This design was run with a modified .lib file in place of the original IHP SG13G2 PDK's. Gate delays, capacitances and power were changed (see the excerpt below), so these are not the results of the original IHP SG13G2. The PDK's .lef, .gds and wire RC files are unchanged.

===== src/rtl/mc_seq_pkg.sv =====
// Shared types for the multicycle sequencer: FSM states, op codes, opcode field positions.
// Latency: n/a (types and constants only).
// Backpressure: n/a.
package mc_seq_pkg;

    typedef enum logic [1:0] {
        IDLE  = 2'b00,
        LOAD  = 2'b01,
        EXEC  = 2'b10,
        WRITE = 2'b11
    } state_t;

    typedef enum logic [1:0] {
        MC_MUL = 2'b00,
        MC_DIV = 2'b01,
        MC_SHL = 2'b10,
        MC_SHR = 2'b11
    } op_t;

    // Bit positions of the fields inside mc_opcode: {op, dst, srcA, srcB}
    localparam int OP_MSB   = 7;
    localparam int OP_LSB   = 6;
    localparam int DST_MSB  = 5;
    localparam int DST_LSB  = 4;
    localparam int SRCA_MSB = 3;
    localparam int SRCA_LSB = 2;
    localparam int SRCB_MSB = 1;
    localparam int SRCB_LSB = 0;

endpackage


===== src/rtl/mc_step_alu.sv =====
// Single-iteration datapath: next accumulator/operand values for one MUL, DIV or shift step.
// Latency: purely combinational, no state.
// Backpressure: none; the sequencer decides when a step is committed. DIV step exists only with MC_DIV_EN.
module mc_step_alu
    import mc_seq_pkg::*;
#(
    parameter int DATA_W = 8
) (
    input  op_t               op,
    input  logic [DATA_W-1:0] acc,
    input  logic [DATA_W-1:0] a,
    input  logic [DATA_W-1:0] b,
    output logic [DATA_W-1:0] acc_nxt,
    output logic [DATA_W-1:0] a_nxt,
    output logic [DATA_W-1:0] b_nxt
);

`ifdef MC_DIV_EN
    logic [DATA_W:0] shifted;
    logic [DATA_W:0] trial;
`endif

    // One step of the selected operation; unused operands pass through unchanged
    always_comb begin
        acc_nxt = acc;
        a_nxt   = a;
        b_nxt   = b;
`ifdef MC_DIV_EN
        // Restoring divide: acc holds the partial remainder, a the dividend/quotient
        shifted = {acc, a[DATA_W-1]};
        trial   = shifted - {1'b0, b};
`endif
        case (op)
            MC_MUL: begin
                // Shift-add: a is the multiplicand moving left, b the multiplier moving right
                if (b[0]) begin
                    acc_nxt = acc + a;
                end
                a_nxt = a << 1;
                b_nxt = b >> 1;
            end
`ifdef MC_DIV_EN
            MC_DIV: begin
                // Remainder stays below the divisor, so it always fits in DATA_W bits
                if (!trial[DATA_W]) begin
                    acc_nxt = trial[DATA_W-1:0];
                    a_nxt   = {a[DATA_W-2:0], 1'b1};
                end else begin
                    acc_nxt = shifted[DATA_W-1:0];
                    a_nxt   = {a[DATA_W-2:0], 1'b0};
                end
            end
`endif
            MC_SHL: a_nxt = a << 1;
            MC_SHR: a_nxt = a >> 1;
            default: ;
        endcase
    end

endmodule


===== src/rtl/multicycle_sequencer.sv =====
// Multicycle executor: iterative MUL, restoring DIV (MC_DIV_EN) and multi-bit shifts into the register file.
// Latency: accept->done is 2+DATA_W cycles for MUL/DIV, 2+n for a shift by n, 2 for DIV by zero or unsupported DIV.
// Backpressure: stall holds fetch while busy; requests arriving while busy (including WRITE) are dropped.
module multicycle_sequencer
    import mc_seq_pkg::*;
#(
    parameter int DATA_W = 8,
    parameter int CNT_W  = 4
) (
    input  logic              clk,
    input  logic              reset,
    input  logic              mc_valid,
    input  logic [7:0]        mc_opcode,
    output logic [1:0]        rf_rd_sel_a,
    output logic [1:0]        rf_rd_sel_b,
    input  logic [DATA_W-1:0] rf_rd_data_a,
    input  logic [DATA_W-1:0] rf_rd_data_b,
    output logic              rf_wr_en,
    output logic [1:0]        rf_wr_sel,
    output logic [DATA_W-1:0] rf_wr_data,
    output logic              stall,
    output logic              busy,
    output logic              done,
    output logic              div_zero
);

    state_t            state_q, state_d;
    logic [7:0]        opcode_q, opcode_d;
    logic [DATA_W-1:0] opa_q, opa_d;
    logic [DATA_W-1:0] opb_q, opb_d;
    logic [DATA_W-1:0] acc_q, acc_d;
    logic [CNT_W-1:0]  cnt_q, cnt_d;
    logic              div_zero_q, div_zero_d;

    op_t               op;
    logic [DATA_W-1:0] alu_acc, alu_a, alu_b;

    assign op = op_t'(opcode_q[OP_MSB:OP_LSB]);

    mc_step_alu #(
        .DATA_W (DATA_W)
    ) u_step_alu (
        .op      (op),
        .acc     (acc_q),
        .a       (opa_q),
        .b       (opb_q),
        .acc_nxt (alu_acc),
        .a_nxt   (alu_a),
        .b_nxt   (alu_b)
    );

    // Next-state logic: accept, load operands and step count, iterate, write back
    always_comb begin
        state_d    = state_q;
        opcode_d   = opcode_q;
        opa_d      = opa_q;
        opb_d      = opb_q;
        acc_d      = acc_q;
        cnt_d      = cnt_q;
        div_zero_d = div_zero_q;
        case (state_q)
            IDLE: begin
                if (mc_valid) begin
                    opcode_d   = mc_opcode;
                    div_zero_d = 1'b0;
                    state_d    = LOAD;
                end
            end
            LOAD: begin
                opa_d = rf_rd_data_a;
                opb_d = rf_rd_data_b;
                acc_d = '0;
                case (op)
                    MC_MUL: begin
                        cnt_d   = CNT_W'(DATA_W);
                        state_d = EXEC;
                    end
                    MC_DIV: begin
`ifdef MC_DIV_EN
                        if (rf_rd_data_b == '0) begin
                            // Divide by zero: saturate the quotient and flag it
                            opa_d      = '1;
                            div_zero_d = 1'b1;
                            cnt_d      = '0;
                            state_d    = WRITE;
                        end else begin
                            cnt_d   = CNT_W'(DATA_W);
                            state_d = EXEC;
                        end
`else
                        // No divider: write zero and flag the op as unsupported
                        opa_d      = '0;
                        div_zero_d = 1'b1;
                        cnt_d      = '0;
                        state_d    = WRITE;
`endif
                    end
                    default: begin
                        // Shifts take one step per bit; a zero count writes opA back untouched
                        cnt_d   = CNT_W'(rf_rd_data_b[2:0]);
                        state_d = (rf_rd_data_b[2:0] == 3'd0) ? WRITE : EXEC;
                    end
                endcase
            end
            EXEC: begin
                acc_d = alu_acc;
                opa_d = alu_a;
                opb_d = alu_b;
                cnt_d = cnt_q - CNT_W'(1);
                if (cnt_q == CNT_W'(1)) begin
                    state_d = WRITE;
                end
            end
            WRITE: begin
                state_d = IDLE;
            end
            default: state_d = IDLE;
        endcase
    end

    // State and datapath registers with synchronous reset
    always_ff @(posedge clk) begin
        if (reset) begin
            state_q    <= IDLE;
            opcode_q   <= '0;
            opa_q      <= '0;
            opb_q      <= '0;
            acc_q      <= '0;
            cnt_q      <= '0;
            div_zero_q <= 1'b0;
        end else begin
            state_q    <= state_d;
            opcode_q   <= opcode_d;
            opa_q      <= opa_d;
            opb_q      <= opb_d;
            acc_q      <= acc_d;
            cnt_q      <= cnt_d;
            div_zero_q <= div_zero_d;
        end
    end

    // Register-file interface and status, decoded from the current state
    always_comb begin
        rf_rd_sel_a = '0;
        rf_rd_sel_b = '0;
        rf_wr_en    = 1'b0;
        rf_wr_sel   = '0;
        rf_wr_data  = '0;
        if (state_q == LOAD) begin
            rf_rd_sel_a = opcode_q[SRCA_MSB:SRCA_LSB];
            rf_rd_sel_b = opcode_q[SRCB_MSB:SRCB_LSB];
        end
        if (state_q == WRITE) begin
            rf_wr_en   = 1'b1;
            rf_wr_sel  = opcode_q[DST_MSB:DST_LSB];
            rf_wr_data = (op == MC_MUL) ? acc_q : opa_q;
        end
    end

    assign busy     = (state_q != IDLE);
    assign stall    = (mc_valid && (state_q == IDLE)) || (state_q != IDLE);
    assign done     = rf_wr_en;
    assign div_zero = div_zero_q;

endmodule


===== config.mk =====
export PLATFORM = ihp-sg13g2
export DESIGN_NAME = multicycle_sequencer
export DESIGN_NICKNAME = d
export VERILOG_FILES = /design/src/rtl/mc_seq_pkg.sv /design/src/rtl/mc_step_alu.sv /design/src/rtl/multicycle_sequencer.sv
export SDC_FILE = /design/constraint.sdc
export NUM_CORES = 1
export LEC_CHECK = 0
export BUFFER_PORTS_ARGS = -buffer_cell sg13g2_buf_2
export CORE_ASPECT_RATIO = 1.4
export CORE_MARGIN = 20
export CORE_UTILIZATION = 35
export CTS_CLUSTER_DIAMETER = 100
export CTS_CLUSTER_SIZE = 6
export DETAILED_ROUTE_END_ITERATION = 8
export LIB_FILES = /design/modified/sg13g2_stdcell_typ_1p20V_25C.lib
export PLACE_DENSITY_LB_ADDON = 0.25
export SYNTH_ARGS = -nofsm -noshare
export SYNTH_HDL_FRONTEND = slang
export SYNTH_HIERARCHICAL = 1
export SYNTH_SLANG_ARGS = --single-unit

===== constraint.sdc =====
create_clock -name clk -period 1.7 [get_ports clk]
set_input_delay 0.255 -clock clk [delete_from_list [all_inputs] [get_ports clk]]
set_output_delay 0.255 -clock clk [all_outputs]
set_load 0.02 [all_outputs]

===== ihp-sg13g2_excerpts/config.mk =====
# Excerpt of ihp-sg13g2/config.mk
# The design's config.mk overrides what is set with ?=.
export DONT_USE_CELLS += \
sg13g2_lgcp_1 \
sg13g2_sighold \
sg13g2_slgcp_1 \
sg13g2_dfrbp_2
export IO_PLACER_V ?= Metal2
export IO_PLACER_H ?= Metal3
export MIN_ROUTING_LAYER    ?= Metal2
export MAX_ROUTING_LAYER    ?= Metal5

===== ihp-sg13g2_excerpts/tech.lef =====
# Excerpt of ihp-sg13g2/lef/sg13g2_tech.lef
LAYER Metal2
  TYPE ROUTING ;
  DIRECTION VERTICAL ;
  PITCH 0.48 ;
  WIDTH 0.20 ;
END Metal2
LAYER Metal3
  TYPE ROUTING ;
  DIRECTION HORIZONTAL ;
  PITCH 0.42 ;
  WIDTH 0.20 ;
END Metal3
LAYER Metal4
  TYPE ROUTING ;
  DIRECTION VERTICAL ;
  PITCH 0.48 ;
  WIDTH 0.20 ;
END Metal4
LAYER Metal5
  TYPE ROUTING ;
  DIRECTION HORIZONTAL ;
  PITCH 0.42 ;
  WIDTH 0.20 ;
END Metal5
# Excerpt of ihp-sg13g2/lef/sg13g2_stdcell.lef
SITE CoreSite
  CLASS CORE ;
  SIZE 0.48 BY 3.78 ;
END CoreSite

===== ihp-sg13g2_excerpts/setRC.tcl =====
# Excerpt of ihp-sg13g2/setRC.tcl
# Resistance in kohm and capacitance in pF, per um of wire. Final timing uses extracted values instead.
set_layer_rc -layer Metal2 -resistance 2.53519E-03 -capacitance 1.69121E-04
set_layer_rc -layer Metal3 -resistance 1.54329E-03 -capacitance 1.82832E-04
set_layer_rc -layer Metal4 -resistance 6.31424E-04 -capacitance 1.66454E-04
set_layer_rc -layer Metal5 -resistance 6.84051E-04 -capacitance 8.57431E-05
set_wire_rc -signal -resistance 2.07259E-03 -capacitance 1.73072E-04
set_wire_rc -clock -resistance 2.48603E-03 -capacitance 1.44812E-04

===== ihp-sg13g2_excerpts/modified/cells.lib =====
/* modified .lib (not the original values) */
/* Excerpt of the modified library that the flow read. Cells: for some kinds of gate, the type with
   the most instances after synthesis of the first run. It also covers part of the worst setup path
   after layout of the first run. Some of that path's arcs have their delay table, with only the
   index points near the path's slews and loads. The other tables are samples, cut to their first
   index points. Everything else is left out. */
/* /design/modified/sg13g2_stdcell_typ_1p20V_25C.lib (modified) */
library (sg13g2_stdcell_typ_1p20V_25C) {
  delay_model : table_lookup;
  capacitive_load_unit (1,pf);
  leakage_power_unit : "1pW";
  time_unit : "1ns";
  voltage_unit : "1V";
  nom_voltage : 1.2;
  power_lut_template (POWER_7x7ds1) {
    variable_1 : input_transition_time;
    variable_2 : total_output_net_capacitance;
  }
  lu_table_template (TIMING_DELAY_7x7ds1) {
    variable_1 : input_net_transition;
    variable_2 : total_output_net_capacitance;
  }
  power_lut_template (passive_POWER_7x1ds1) {
    variable_1 : input_transition_time;
  }
  cell (sg13g2_a21oi_1) {
    area : 9.072;
    cell_leakage_power : 139.662;
    pin (Y) {
      direction : "output";
      function : "!((A1*A2)+B1)";
    }
    pin (A1) {
      direction : "input";
      capacitance : 0.00250155;
    }
    pin (A2) {
      direction : "input";
      capacitance : 0.00253108;
    }
    pin (B1) {
      direction : "input";
      capacitance : 0.00238898;
    }
  }
  cell (sg13g2_a21oi_2) {
    area : 14.5152;
    pin (Y) {
      direction : "output";
      function : "!((A1*A2)+B1)";
      timing () {
        related_pin : "A2";
        timing_sense : negative_unate;
        timing_type : combinational;
        cell_fall (TIMING_DELAY_7x7ds1) {
          index_1 ("0.0966, 0.174, 0.3294");
          index_2 ("0.001, 0.0468");
          values ( \
            "0.0638915, 0.16304", \
            "0.080572, 0.193049", \
            "0.1035, 0.242609" \
          );
        }
      }
    }
    pin (A1) {
      direction : "input";
      capacitance : 0.00482482;
    }
    pin (A2) {
      direction : "input";
      capacitance : 0.00504663;
    }
    pin (B1) {
      direction : "input";
      capacitance : 0.00468129;
    }
  }
  cell (sg13g2_and2_1) {
    area : 9.072;
    cell_leakage_power : 158.251;
    pin (X) {
      direction : "output";
      function : "(A*B)";
      timing () {
        related_pin : "A";
        timing_sense : positive_unate;
        timing_type : combinational;
        cell_rise (TIMING_DELAY_7x7ds1) {
          index_1 ("0.0186, 0.0966, 0.174");
          index_2 ("0.001, 0.0234, 0.039");
          values ( \
            "0.0470712, 0.0959082, 0.126937", \
            "0.0699259, 0.119454, 0.150429", \
            "0.0849238, 0.135038, 0.166174" \
          );
        }
      }
    }
    pin (A) {
      direction : "input";
      capacitance : 0.00294937;
    }
    pin (B) {
      direction : "input";
      capacitance : 0.0029419;
    }
  }
  cell (sg13g2_buf_1) {
    area : 7.2576;
    cell_leakage_power : 108.111;
    pin (X) {
      direction : "output";
      function : "A";
      timing () {
        related_pin : "A";
        timing_sense : positive_unate;
        timing_type : combinational;
        cell_rise (TIMING_DELAY_7x7ds1) {
          index_1 ("0.0186, 0.0966");
          index_2 ("0.001, 0.0234, 0.039");
          values ( \
            "0.0298205, 0.069189, 0.0953346", \
            "0.0497846, 0.0895368, 0.115725" \
          );
        }
      }
    }
    pin (A) {
      direction : "input";
      capacitance : 0.00181071;
    }
  }
  cell (sg13g2_dfrbpq_1) {
    area : 48.9888;
    cell_leakage_power : 530.937;
    pin (Q) {
      direction : "output";
      function : "IQ";
      timing () {
        related_pin : "CLK";
        timing_sense : non_unate;
        timing_type : rising_edge;
        cell_rise (TIMING_DELAY_7x7ds1) {
          index_1 ("0.0186, 0.0966");
          index_2 ("0.0234, 0.039, 0.0648");
          values ( \
            "0.230418, 0.275467, 0.350212", \
            "0.27009, 0.315259, 0.389632" \
          );
        }
      }
    }
    pin (CLK) {
      direction : "input";
      capacitance : 0.00332362;
      internal_power () {
        rise_power (passive_POWER_7x1ds1) {
          index_1 ("0.0186, 0.0966");
          values ( \
            "0.00706995, 0.00682272" \
          );
        }
      }
    }
    pin (D) {
      direction : "input";
      capacitance : 0.00170354;
    }
    pin (RESET_B) {
      direction : "input";
      capacitance : 0.00610399;
    }
    ff (IQ,IQN) {
      clear : "RESET_B'";
      clocked_on : "CLK";
      next_state : "D";
    }
  }
  cell (sg13g2_inv_1) {
    area : 5.4432;
    cell_leakage_power : 73.7137;
    pin (Y) {
      direction : "output";
      function : "!(A)";
      timing () {
        related_pin : "A";
        timing_sense : negative_unate;
        timing_type : combinational;
        cell_rise (TIMING_DELAY_7x7ds1) {
          index_1 ("0.0186, 0.0966, 0.174");
          index_2 ("0.001, 0.0234");
          values ( \
            "0.0115162, 0.0475423", \
            "0.0223067, 0.0713322", \
            "0.0276972, 0.0901768" \
          );
        }
      }
    }
    pin (A) {
      direction : "input";
      capacitance : 0.00235131;
    }
  }
  cell (sg13g2_mux2_1) {
    area : 18.144;
    cell_leakage_power : 165.047;
    pin (X) {
      direction : "output";
      function : "(!S*A0)+(S*A1)";
      timing () {
        related_pin : "A1";
        timing_sense : positive_unate;
        timing_type : combinational;
        cell_rise (TIMING_DELAY_7x7ds1) {
          index_1 ("0.0186, 0.0966");
          index_2 ("0.001, 0.0234, 0.039");
          values ( \
            "0.0540034, 0.107443, 0.139299", \
            "0.0780224, 0.132656, 0.164627" \
          );
        }
      }
      internal_power () {
        related_pin : "S";
        rise_power (POWER_7x7ds1) {
          index_1 ("0.0186, 0.0966, 0.174");
          index_2 ("0.001, 0.0234, 0.039");
          values ( \
            "0.00934907, 0.00974109, 0.00976942", \
            "0.00925499, 0.00962713, 0.00968728", \
            "0.00922286, 0.00952207, 0.00958552" \
          );
        }
      }
    }
    pin (A0) {
      direction : "input";
      capacitance : 0.00319763;
    }
    pin (A1) {
      direction : "input";
      capacitance : 0.0033173;
    }
    pin (S) {
      direction : "input";
      capacitance : 0.00580786;
    }
  }
  cell (sg13g2_nand2_1) {
    area : 7.2576;
    cell_leakage_power : 62.5591;
    pin (Y) {
      direction : "output";
      function : "!(A*B)";
      timing () {
        related_pin : "B";
        timing_sense : negative_unate;
        timing_type : combinational;
        cell_fall (TIMING_DELAY_7x7ds1) {
          index_1 ("0.0186, 0.0966");
          index_2 ("0.001, 0.0234, 0.039");
          values ( \
            "0.0333079, 0.121766, 0.182266", \
            "0.0567097, 0.156807, 0.218052" \
          );
        }
      }
      internal_power () {
        related_pin : "B";
        rise_power (POWER_7x7ds1) {
          index_1 ("0.0186, 0.0966");
          index_2 ("0.001, 0.0234, 0.039");
          values ( \
            "0.00172634, 0.00185691, 0.00183506", \
            "0.00159133, 0.00173643, 0.00174103" \
          );
        }
      }
    }
    pin (A) {
      direction : "input";
      capacitance : 0.00300137;
    }
    pin (B) {
      direction : "input";
      capacitance : 0.00309724;
    }
  }
  cell (sg13g2_nor2_1) {
    area : 7.2576;
    cell_leakage_power : 112.776;
    pin (Y) {
      direction : "output";
      function : "!(A+B)";
      timing () {
        related_pin : "A";
        timing_sense : negative_unate;
        timing_type : combinational;
        cell_rise (TIMING_DELAY_7x7ds1) {
          index_1 ("0.0186, 0.0966, 0.174");
          index_2 ("0.001, 0.0234, 0.039");
          values ( \
            "0.0444648, 0.183292, 0.278458", \
            "0.0695472, 0.216282, 0.311768", \
            "0.0831761, 0.245068, 0.341772" \
          );
        }
      }
    }
    pin (A) {
      direction : "input";
      capacitance : 0.00322312;
    }
    pin (B) {
      direction : "input";
      capacitance : 0.0030942;
    }
  }
  cell (sg13g2_o21ai_1) {
    area : 9.072;
    cell_leakage_power : 122.841;
    pin (Y) {
      direction : "output";
      function : "!((A1+A2)*B1)";
      timing () {
        related_pin : "A1";
        timing_sense : negative_unate;
        timing_type : combinational;
        cell_rise (TIMING_DELAY_7x7ds1) {
          index_1 ("0.0186, 0.0966, 0.174");
          index_2 ("0.001, 0.0234");
          values ( \
            "0.0501311, 0.16772", \
            "0.0715112, 0.192024", \
            "0.085413, 0.212824" \
          );
        }
      }
    }
    pin (A1) {
      direction : "input";
      capacitance : 0.00296696;
    }
    pin (A2) {
      direction : "input";
      capacitance : 0.00293973;
    }
    pin (B1) {
      direction : "input";
      capacitance : 0.00282447;
    }
  }
  cell (sg13g2_or3_1) {
    area : 12.7008;
    cell_leakage_power : 91.4423;
    pin (X) {
      direction : "output";
      function : "(A+B+C)";
      timing () {
        related_pin : "B";
        timing_sense : positive_unate;
        timing_type : combinational;
        cell_rise (TIMING_DELAY_7x7ds1) {
          index_1 ("0.174, 0.3294, 0.6408");
          index_2 ("0.001, 0.0234");
          values ( \
            "0.136648, 0.210753", \
            "0.176966, 0.253592", \
            "0.232431, 0.317429" \
          );
        }
      }
    }
    pin (A) {
      direction : "input";
      capacitance : 0.00282771;
    }
    pin (B) {
      direction : "input";
      capacitance : 0.00275512;
    }
    pin (C) {
      direction : "input";
      capacitance : 0.00261936;
    }
  }
  cell (sg13g2_tiehi) {
    area : 7.2576;
    cell_leakage_power : 63.292;
    pin (L_HI) {
      direction : "output";
      function : "1";
    }
  }
  cell (sg13g2_xnor2_1) {
    area : 14.5152;
    cell_leakage_power : 190.872;
    pin (Y) {
      direction : "output";
      function : "!(A^B)";
      timing () {
        related_pin : "B";
        timing_sense : non_unate;
        timing_type : combinational;
        cell_rise (TIMING_DELAY_7x7ds1) {
          index_1 ("0.0186, 0.0966");
          index_2 ("0.001, 0.0234, 0.039");
          values ( \
            "0.030641, 0.117137, 0.175651", \
            "0.0490354, 0.140545, 0.199248" \
          );
        }
      }
    }
    pin (A) {
      direction : "input";
      capacitance : 0.00500339;
    }
    pin (B) {
      direction : "input";
      capacitance : 0.0045286;
    }
  }
}

(results with the modified .lib)
# == Yosys cells after proc, flatten, opt, wreduce, memory -nomap -nowiden ==
# Cells that the tools add are included.
# word_totals
ff_bits,39
out_inout_bits,19
wordCells,61
# op_classes
n_addsub,2
n_eq_ne,13
mux,24
n_reduce_logical,15
# op_table
cell,count
8-bit case mux with 2 select lines,4
8-bit 2-to-1 mux,6
4-bit case mux with 2 select lines,2
2-bit 2-to-1 mux,5
8-bit adder,1
2-bit equality test (second input constant),4
2-bit inequality test (second input constant),4
2-bit case mux with 4 select lines,1
2-bit AND reduction,4
3-bit AND reduction,2
2-bit nonzero test,3
2-bit by 1-bit equality test with 1-bit output (second input constant),2
4-bit by 1-bit equality test with 1-bit output (second input constant),1
2-bit zero test,2
1-bit 2-to-1 mux,4
1-bit case mux with 2 select lines,2
4-bit by 1-bit subtractor with 4-bit output (second input constant),1
3-bit zero test,1
3-bit by 2-bit inequality test with 1-bit output (second input constant),1
2-bit by 1-bit inequality test with 1-bit output (second input constant),1
2-bit OR reduction,1
1-bit logical AND,1
1-bit logical OR,1

# == Depth between registers and ports, before layout ==
# Gate-level depths: netlist of the first run.
# depth
depth_word,4
depth_mapped,12
depth_no_buf,9

# == Modules after synthesis ==
# The synthesis of the first run kept the hierarchy.
# modules_own_cells
module,instances,cells_per_inst,area_per_inst_um2,seq_area_each_um2
multicycle_sequencer,1,268,4194.5,1910.6
mc_step_alu,1,121,1310.0,0.0

# == Worst setup path before layout of the first run ==
# No wires, ideal clock.
# synth_timing
path_kind,register to register
startpoint,register opa_q[0]
endpoint,register acc_q[6]
arrival_time_ps,1114
setup_slack_ps,459
path_stages_with_launch,10
synth_period_minus_slack_ps,1241
path_cell_list,dfrbpq_1 a21oi_2 nand2b_1 a221oi_1 or3_1 nand3_1 xnor2_1 mux2_1 nand2_1 a21oi_1
# synth_via
elab_chain_len,4
# synth_lines
element,line_no,rtl
start: declaration,multicycle_sequencer.sv:29,"logic [DATA_W-1:0] opa_q, opa_d;"
start signal: assignment,multicycle_sequencer.sv:134,opa_q <= opa_d;
8-bit adder,mc_step_alu.sv:37,acc_nxt = acc + a;
8-bit 2-to-1 mux,mc_step_alu.sv:36,if (b[0]) begin
8-bit 2-to-1 mux,mc_step_alu.sv:33,case (op)
via alu_acc[6],multicycle_sequencer.sv:36,"logic [DATA_W-1:0] alu_acc, alu_a, alu_b;"
8-bit case mux with 2 select lines,multicycle_sequencer.sv:61,case (state_q)
end signal: assignment,multicycle_sequencer.sv:128,acc_q <= '0;
end signal: assignment,multicycle_sequencer.sv:136,acc_q <= acc_d;
end: declaration,multicycle_sequencer.sv:31,"logic [DATA_W-1:0] acc_q, acc_d;"
# The timed path passes the listed nets, and every way through them passes these cells. The select of a mux whose other input is x is not followed.
# A chain may end at the register's enable or synchronous reset.

# == Final worst setup path of the first run ==
# layout_timing
startpoint,register acc_q[0]
endpoint,register acc_q[6]
# layout_via
elab_chain_len,4
# layout_lines
element,line_no
8-bit adder,mc_step_alu.sv:37
8-bit 2-to-1 mux,mc_step_alu.sv:36
8-bit 2-to-1 mux,mc_step_alu.sv:33
via alu_acc[6],multicycle_sequencer.sv:36
8-bit case mux with 2 select lines,multicycle_sequencer.sv:61
# The timed path passes the listed nets, and every way through them passes these cells. The select of a mux whose other input is x is not followed.

# == Cells and area after synthesis of the first run, for the excerpt's cell types ==
# synth_cells_by_type
cell,count,area_um2
nand2_1,63,457.2
mux2_1,42,762.0
dfrbpq_1,39,1910.6
a21oi_1,38,344.7
nor2_1,33,239.5
o21ai_1,21,190.5
and2_1,15,136.1
buf_1,14,101.6
inv_1,13,70.8
xnor2_1,9,130.6
or3_1,3,38.1
a21oi_2,1,14.5
tiehi,1,7.3
other types (25),97,1100.9
total,389,5504.4

# == Worst setup path after layout of the first run, arc by arc ==
# Extracted parasitics: loads include the wires, and delays are computed at the effective capacitance, not at the whole load.
# layout_launch
path_kind,register to register
launch_clk_at_ns,0.0918
# layout_path_arcs
cell,arc,edges,wire_delay_in_ns,input_slew_ns,fanout,load_pF,cell_delay_ns
dfrbpq_1,CLK->Q,rise->rise,0.0000,0.0173,7,0.0314,0.2526
a21oi_2,A2->Y,rise->fall,0.0003,0.1380,2,0.0079,0.0887
nand2b_1,A_N->Y,fall->fall,0.0001,0.0506,3,0.0117,0.1155
a221oi_1,A1->Y,fall->rise,0.0002,0.0773,5,0.0250,0.3203
or3_1,B->X,rise->rise,0.0004,0.3394,1,0.0036,0.1878
nand3_1,B->Y,rise->fall,0.0000,0.0393,1,0.0053,0.0824
xnor2_1,B->Y,fall->rise,0.0000,0.0756,1,0.0041,0.0567
mux2_1,A1->X,rise->rise,0.0000,0.0465,1,0.0036,0.0687
nand2_1,B->Y,rise->fall,0.0000,0.0250,1,0.0041,0.0474
a21oi_1,A1->Y,fall->rise,0.0000,0.0489,1,0.0028,0.0631
# layout_capture
arrival_time_ns,1.3762
t_required_ns,1.6624
setup_slack_ns,0.2862

(results with the modified .lib)
==> impl_metrics.json, run 1 <==
{
  "run_status": "finished, final reports clean",
  "synth_top_cell_by_area": "dfrbpq_1",
  "most-common-layout-cells": "63 x nand2_1, 45 x buf_2, 42 x mux2_1",
  "clockBufferDepth": 2,
  "antenna_cells": 0,
  "min_period_over_period_pct": 83.2,
  "path_clk_slew_ps": 20,
  "dp_hpwl_um": 8980,
  "htreeDepth": 3,
  "hold_class": "input port to flop",
  "mostFrequentLayoutCell": "nand2_1",
  "finalCriticalPeriod_ps": 1410,
  "synth.distinct_cells": 38,
  "cts_hold_buf": 0,
  "cts_tree": "built",
  "wl_per_cell_um": 23.4,
  "finalWeightedCongestion": 0.506,
  "viasPerCell": 5.86,
  "drt_iter0_drc": 116,
  "worstSetupPathType": "flop to flop",
  "cts_resized": 0,
  "p_per_area_mw_per_mm2": 365,
  "core_sq_mm": 0.0152,
  "tightest_slew_ps": 339,
  "crit_required_ps": 1660,
  "grt_overflow_total": 0,
  "ys_top_cells_by_area": "dfrbpq_1 35%, mux2_1 14%, nand2_1 8.3%",
  "cp.arrival_ps": 1380,
  "yosys.area.top_type_share_pct": 34.7,
  "clk_latency_ps": 90,
  "area_growth_pct": 16.3,
  "nets": 519,
  "initial_core_util_pct": 36.3,
  "die_h_um": 188,
  "yosys_warnings": 4,
  "holdWs_ps": 290,
  "seq_area_frac_synth_pct": 34.7,
  "taps": 0,
  "setup_tns_ps": 0,
  "finalHoldViolCount": 0,
  "finalPower_mw": 2.34,
  "num_rows": 38,
  "slew_viol_final": 0,
  "ys_ff_latch": 39,
  "antenna_found_initial": 0,
  "root_buffer": "buf_8",
  "fillers": 1008,
  "grt_pass1_vias": 2830,
  "numPortBuffers": 45,
  "syn_inst": 389,
  "ff2ff_path_depth": 9,
  "end_kind": "flop",
  "cts_buffers": 9,
  "grt_usage_pct": 5.85,
  "fp.dieW_um": 146,
  "dpl-instance-area_sq_mm": 0.00617,
  "drv_fanout": 0,
  "die-area_sq_mm": 0.0275,
  "min_path_cells": 2,
  "max_freq_ghz": 0.707,
  "startpoint_type": "flop",
  "design_area_sq_mm": 0.00640,
  "finalSetupViolCount": 0,
  "drive_above_1_share_pct": 14.1,
  "clock-sinks": 39,
  "wirelength_um": 11500,
  "grt_pass1_wl_um": 18300,
  "ios": 46,
  "drv_cap": 0,
  "cp_max_fo": 7,
  "synthesis.area_sq_mm": 0.00550,
  "maxSlewHeadroom_pct": 86.5,
  "power_leakage_nw": 605,
  "postSynthAreaPerCell_sq_um": 14.2,
  "vias": 2877,
  "fin_skew_ps": 2.61,
  "postRouteAntennaNets": 0,
  "drc": 0,
  "grt_max_degree": 9,
  "dr.pass1.iters": 4,
  "post-cts-setup-buffers": 0,
  "peakVddDrop_uv": 4270,
  "rsz0062_at_grt": "false"
}
[worst max-delay path, cell delays in order (launching register included)]
cell and delay, ps:
dfrbpq_1 250, a21oi_2 90, nand2b_1 120, a221oi_1 320
or3_1 190, nand3_1 80, xnor2_1 60, mux2_1 70
nand2_1 50, a21oi_1 60
[power breakdown]
part           total (mW)  switching (mW)  internal [mW]
clock network       0.710           0.264          0.445
registers           0.966          0.0757          0.890
logic               0.661           0.360          0.301
[worst paths after layout]
path | from | to | slack, ps
max reg2reg | acc_q[0] | acc_q[6] | 290
max | acc_q[0] | acc_q[6] | 290
min reg2reg | opcode_q[5] | opcode_q[5] | 300
min | reset | state_q[1] | 290
[through the flow]
stage	util (%)	setup slack, ps	instances
after CTS	42.2	294	491
final	42.2	286	491
after global placement	40.7	324	481
after detailed placement	40.7	300	481
after global routing	42.2	170	491
after floorplan	-	459	427
[flip-flops by register name (all words and copies together), names as in the netlist]
register / count
state_q: 2
div_zero: 1
opb_q: 8
cnt_q: 4
opa_q: 8
opcode_q: 8
acc_q: 8
[kinds of logic after synthesis]
kind of cell	share of synthesized area, %
and+or+nand+nor	27.7
AOI/OAI and AO/OA	13.8
muxes	14.2
buffers and inverters	6.30
DFF	34.7
xor gates and xnor gates	3.16
other	0.132
[cell type report]
type / count / area (sq um) / share of cell area [%]
Multi-Input combinational cell: 309 / 3240 / 50.6
Clock buffer: 10 / 227 / 3.54
Timing Repair Buffer: 81 / 670 / 10.5
Sequential cell: 39 / 1910 / 29.8
Inverter: 13 / 70.8 / 1.11
Tie cell: 39 / 283 / 4.42
[metal layers]
metal   share of wire, %  routed length, um  track usage, %
Metal2                56               6410            16.3
Metal3                39               4480            8.08
Metal4               4.8                555               0
Metal5              0.35                 40               0
[cell usage after synthesis]
library cell  number
a21oi_2            1
nor4_1             3
inv_1             13
buf_2              6
nor3_2             2
nand3_1           15
dfrbpq_1          39
buf_4              5
nand4_1            1
a21oi_1           38
nand2_2            3
a22oi_1           12
xnor2_1            9
or4_1              2
o21ai_1           21
nor2b_1            3
or2_1              1
buf_8              2
and2_1            15
and4_1             1
nor4_2             1
or3_1              3
nand3b_1           1
mux2_1            42
nor3_1            15
a21o_1             3
xor2_1             3
and3_1             3
nand2_1           63
buf_1             14
nor2b_2            2
tiehi              1
mux2_2             1
nor2_1            33
nand2b_2           1
nor2_2             3
nand2b_1           5
a221oi_1           3
No activity file was read; power rests on OpenSTA's default activity.
==> run 2: changes to the inputs <==
--- a/config.mk
+++ b/config.mk
@@ -5,6 +5,7 @@
 export SDC_FILE = /design/constraint.sdc
 export NUM_CORES = 1
 export LEC_CHECK = 0
+export ABC_AREA = 1
 export BUFFER_PORTS_ARGS = -buffer_cell sg13g2_buf_2
 export CORE_ASPECT_RATIO = 1.4
 export CORE_MARGIN = 20
==> constraint.sdc (replaced) <==
create_clock -name clk -period 1.35 [get_ports clk]
set_input_delay 0.2025 -clock clk [delete_from_list [all_inputs] [get_ports clk]]
set_output_delay 0.2025 -clock clk [all_outputs]
set_load 0.02 [all_outputs]
(results with the modified .lib)
==> run 2 against run 1 <==
Area after synthesis down 13%. Via count decreased by 11%. Sequential power is 24% higher. Total power up 7.4%. Highest routed layer is now Metal4.
==> impl_metrics.json, run 2 <==
{
  "top_layer": "Metal4",
  "clk_latency_ps": 130,
  "cp.arrival_ps": 1240,
  "grt_pass1_wl_um": 15600,
  "run_status": "finished, final reports clean",
  "postRouteAntennaNets": 0,
  "power_leakage_nw": 508,
  "path_clk_slew_ps": 30,
  "peakVddDrop_uv": 4950,
  "synth_top_cells_by_count": "93 x nand2_1, 71 x inv_1, 65 x o21ai_1, 39 x dfrbpq_1, 30 x a21oi_1",
  "drv_cap": 0,
  "power_frac_comb_pct": 29.1,
  "synth_top_cell_by_area": "dfrbpq_1",
  "core_sq_mm": 0.0130,
  "drt_iter0_drc": 101,
  "tightest_slew_ps": 286,
  "metal3_length_um": 4120,
  "drive_above_1_share_pct": 15.9,
  "vias": 2555,
  "cp_max_fo": 4,
  "htreeDepth": 3,
  "slew_viol_final": 0,
  "post-cts-setup-buffers": 0,
  "syn_inst": 389,
  "final_core_util_pct": 43.7,
  "setup_tns_ps": 0,
  "numPortBuffers": 45,
  "mostFrequentLayoutCell": "nand2_1",
  "cts_buffers": 9,
  "synthesis.area_sq_mm": 0.00479,
  "swShare_pct": 32.8,
  "wl_metal2_um": 5540,
  "seq_area_frac_synth_pct": 39.9,
  "synth.distinct_cells": 23,
  "maxSlewHeadroom_pct": 88.6,
  "pre_cts_ws_ps": 86.5,
  "fin_ws_ps": 102,
  "antenna_cells": 0,
  "timing.rr.start": "acc_q[0]",
  "cts_resized": 0,
  "clockBufferDepth": 2,
  "finalHoldViolCount": 0,
  "startpoint_type": "flop",
  "dp_hpwl_um": 7960,
  "grt_pass1_vias": 2524,
  "grt_max_degree": 9,
  "drv_fanout": 0,
  "end_kind": "flop",
  "seq_power_share_pct": 47.9,
  "max_freq_ghz": 0.801,
  "synth_most_common_cell": "nand2_1",
  "cts_tree": "built",
  "grt_usage_pct": 5.67,
  "hold_class": "input port to flop",
  "initial_core_util_pct": 36.8,
  "metal4_length_um": 222,
  "viasPerCell": 5.19,
  "finalSetupViolCount": 0,
  "ys_ff_latch": 39,
  "drc": 0,
  "p_per_area_mw_per_mm2": 441,
  "synth_top_flop_cell": "dfrbpq_1",
  "finalCriticalPeriod_ps": 1250,
  "wirelength_um": 9880,
  "area_growth_pct": 18.7,
  "yosys_warnings": 4,
  "clkPwrFrac_pct": 23.0,
  "cts_hold_buf": 0,
  "yosys.area.top_type_share_pct": 39.9,
  "rsz0062_at_grt": "false",
  "grt_overflow_total": 0,
  "clock-sinks": 39,
  "p_int_mw": 1.69,
  "die-area_sq_mm": 0.0248,
  "ys_top_cells_by_area": "dfrbpq_1 40%, nand2_1 14%, o21ai_1 12%",
  "p_sw_mw": 0.824,
  "worstSetupPathType": "flop to flop",
  "min_period_over_period_pct": 92.4,
  "fp.dieW_um": 139,
  "nets": 520,
  "dr.pass1.iters": 4,
  "ios": 46,
  "num_rows": 35,
  "min-delay-start": "reset",
  "root_buffer": "buf_4",
  "die_h_um": 178,
  "finalWeightedCongestion": 0.528,
  "crit_required_ps": 1350,
  "fin_skew_ps": 1.66,
  "postSynthAreaPerCell_sq_um": 12.3,
  "critPathLaunch": "acc_q[0]",
  "wl_per_cell_um": 20.1,
  "taps": 0,
  "most-common-layout-cells": "93 x nand2_1, 71 x inv_1, 65 x o21ai_1",
  "antenna_found_initial": 0
}
[run 2: changes by cell type in the layout (fill, tap and decap cells not counted), sizes merged, moves of 9 or more]
| cell | before | now |
|---|---|---|
| and2 | 15 | 6 |
| nor3 | 17 | 1 |
| nor2 | 36 | 24 |
| inv | 13 | 75 |
| o21ai | 21 | 65 |
| nand2 | 66 | 95 |
| buf | 91 | 80 |
| mux2 | 43 | 6 |
| a22oi | 12 | 0 |
[run 2: metrics by stage]
step / cells / area [sq um] / total power [mW] / hold slack [ps]
after global placement: 479 / 5520 / 1.93 / 257
after CTS: 489 / 5660 / 2.54 / 192
after global routing: 492 / 5680 / 2.69 / 190
final: 492 / 5680 / 2.51 / 198
after detailed placement: 479 / 5520 / 1.94 / 261
after floorplan: 427 / 5060 / 1.71 / 250
[run 2: layout make-up]
cell class,instances,area (sq um)
Fill cell,873,7330
Clock buffer,10,145
Tie cell,39,283
Timing Repair Buffer,70,593
Inverter,75,426
Multi-Input combinational cell,259,2330
Sequential cell,39,1910
[run 2: worst max-delay path, stage by stage, from the launching register on]
cell,delay [ps]
dfrbpq_1,230
nand2_2,70
o21ai_1,110
o21ai_1,80
o21ai_1,100
a21oi_2,70
o21ai_1,70
buf_2,50
nand2_2,40
nand2_1,30
nand2_1,50
nand3_1,40
xnor2_1,60
nand2_1,50
a21oi_1,70
[run 2: kinds of logic after synthesis]
| group | Yosys count | synth area share [%] |
|---|---|---|
| AOI/OAI and AO/OA | 100 | 19.5 |
| xor gates and xnor gates | 12 | 3.64 |
| buffers and inverters | 90 | 11.4 |
| DFF | 39 | 39.9 |
| muxes | 6 | 2.27 |
| other | 1 | 0.152 |
| and+or+nand+nor | 141 | 23.2 |
[run 2: power groups by stage]
stage | clock, mW | sequential, mW | combinational (mW)
floorplan | 0 | 1.19 | 0.523
global placement | 0 | 1.21 | 0.722
detailed placement | 0 | 1.21 | 0.733
CTS | 0.604 | 1.20 | 0.736
global route | 0.651 | 1.21 | 0.822
finish | 0.577 | 1.20 | 0.730
[run 2: worst paths after layout]
kind              slack (ps)  cells past startpoint           to
setup / recovery         100                     14     acc_q[7]
hold / removal           200                      2     opa_q[5]
setup reg to reg         100                     14     acc_q[7]
hold reg to reg          270                      2  opcode_q[4]
[run 2: metal layers]
layer	up-vias	GRT usage [%]
Metal1	1412	-
Metal2	1096	15.4
Metal3	47	8.23
Metal4	0	0
Metal5	-	0
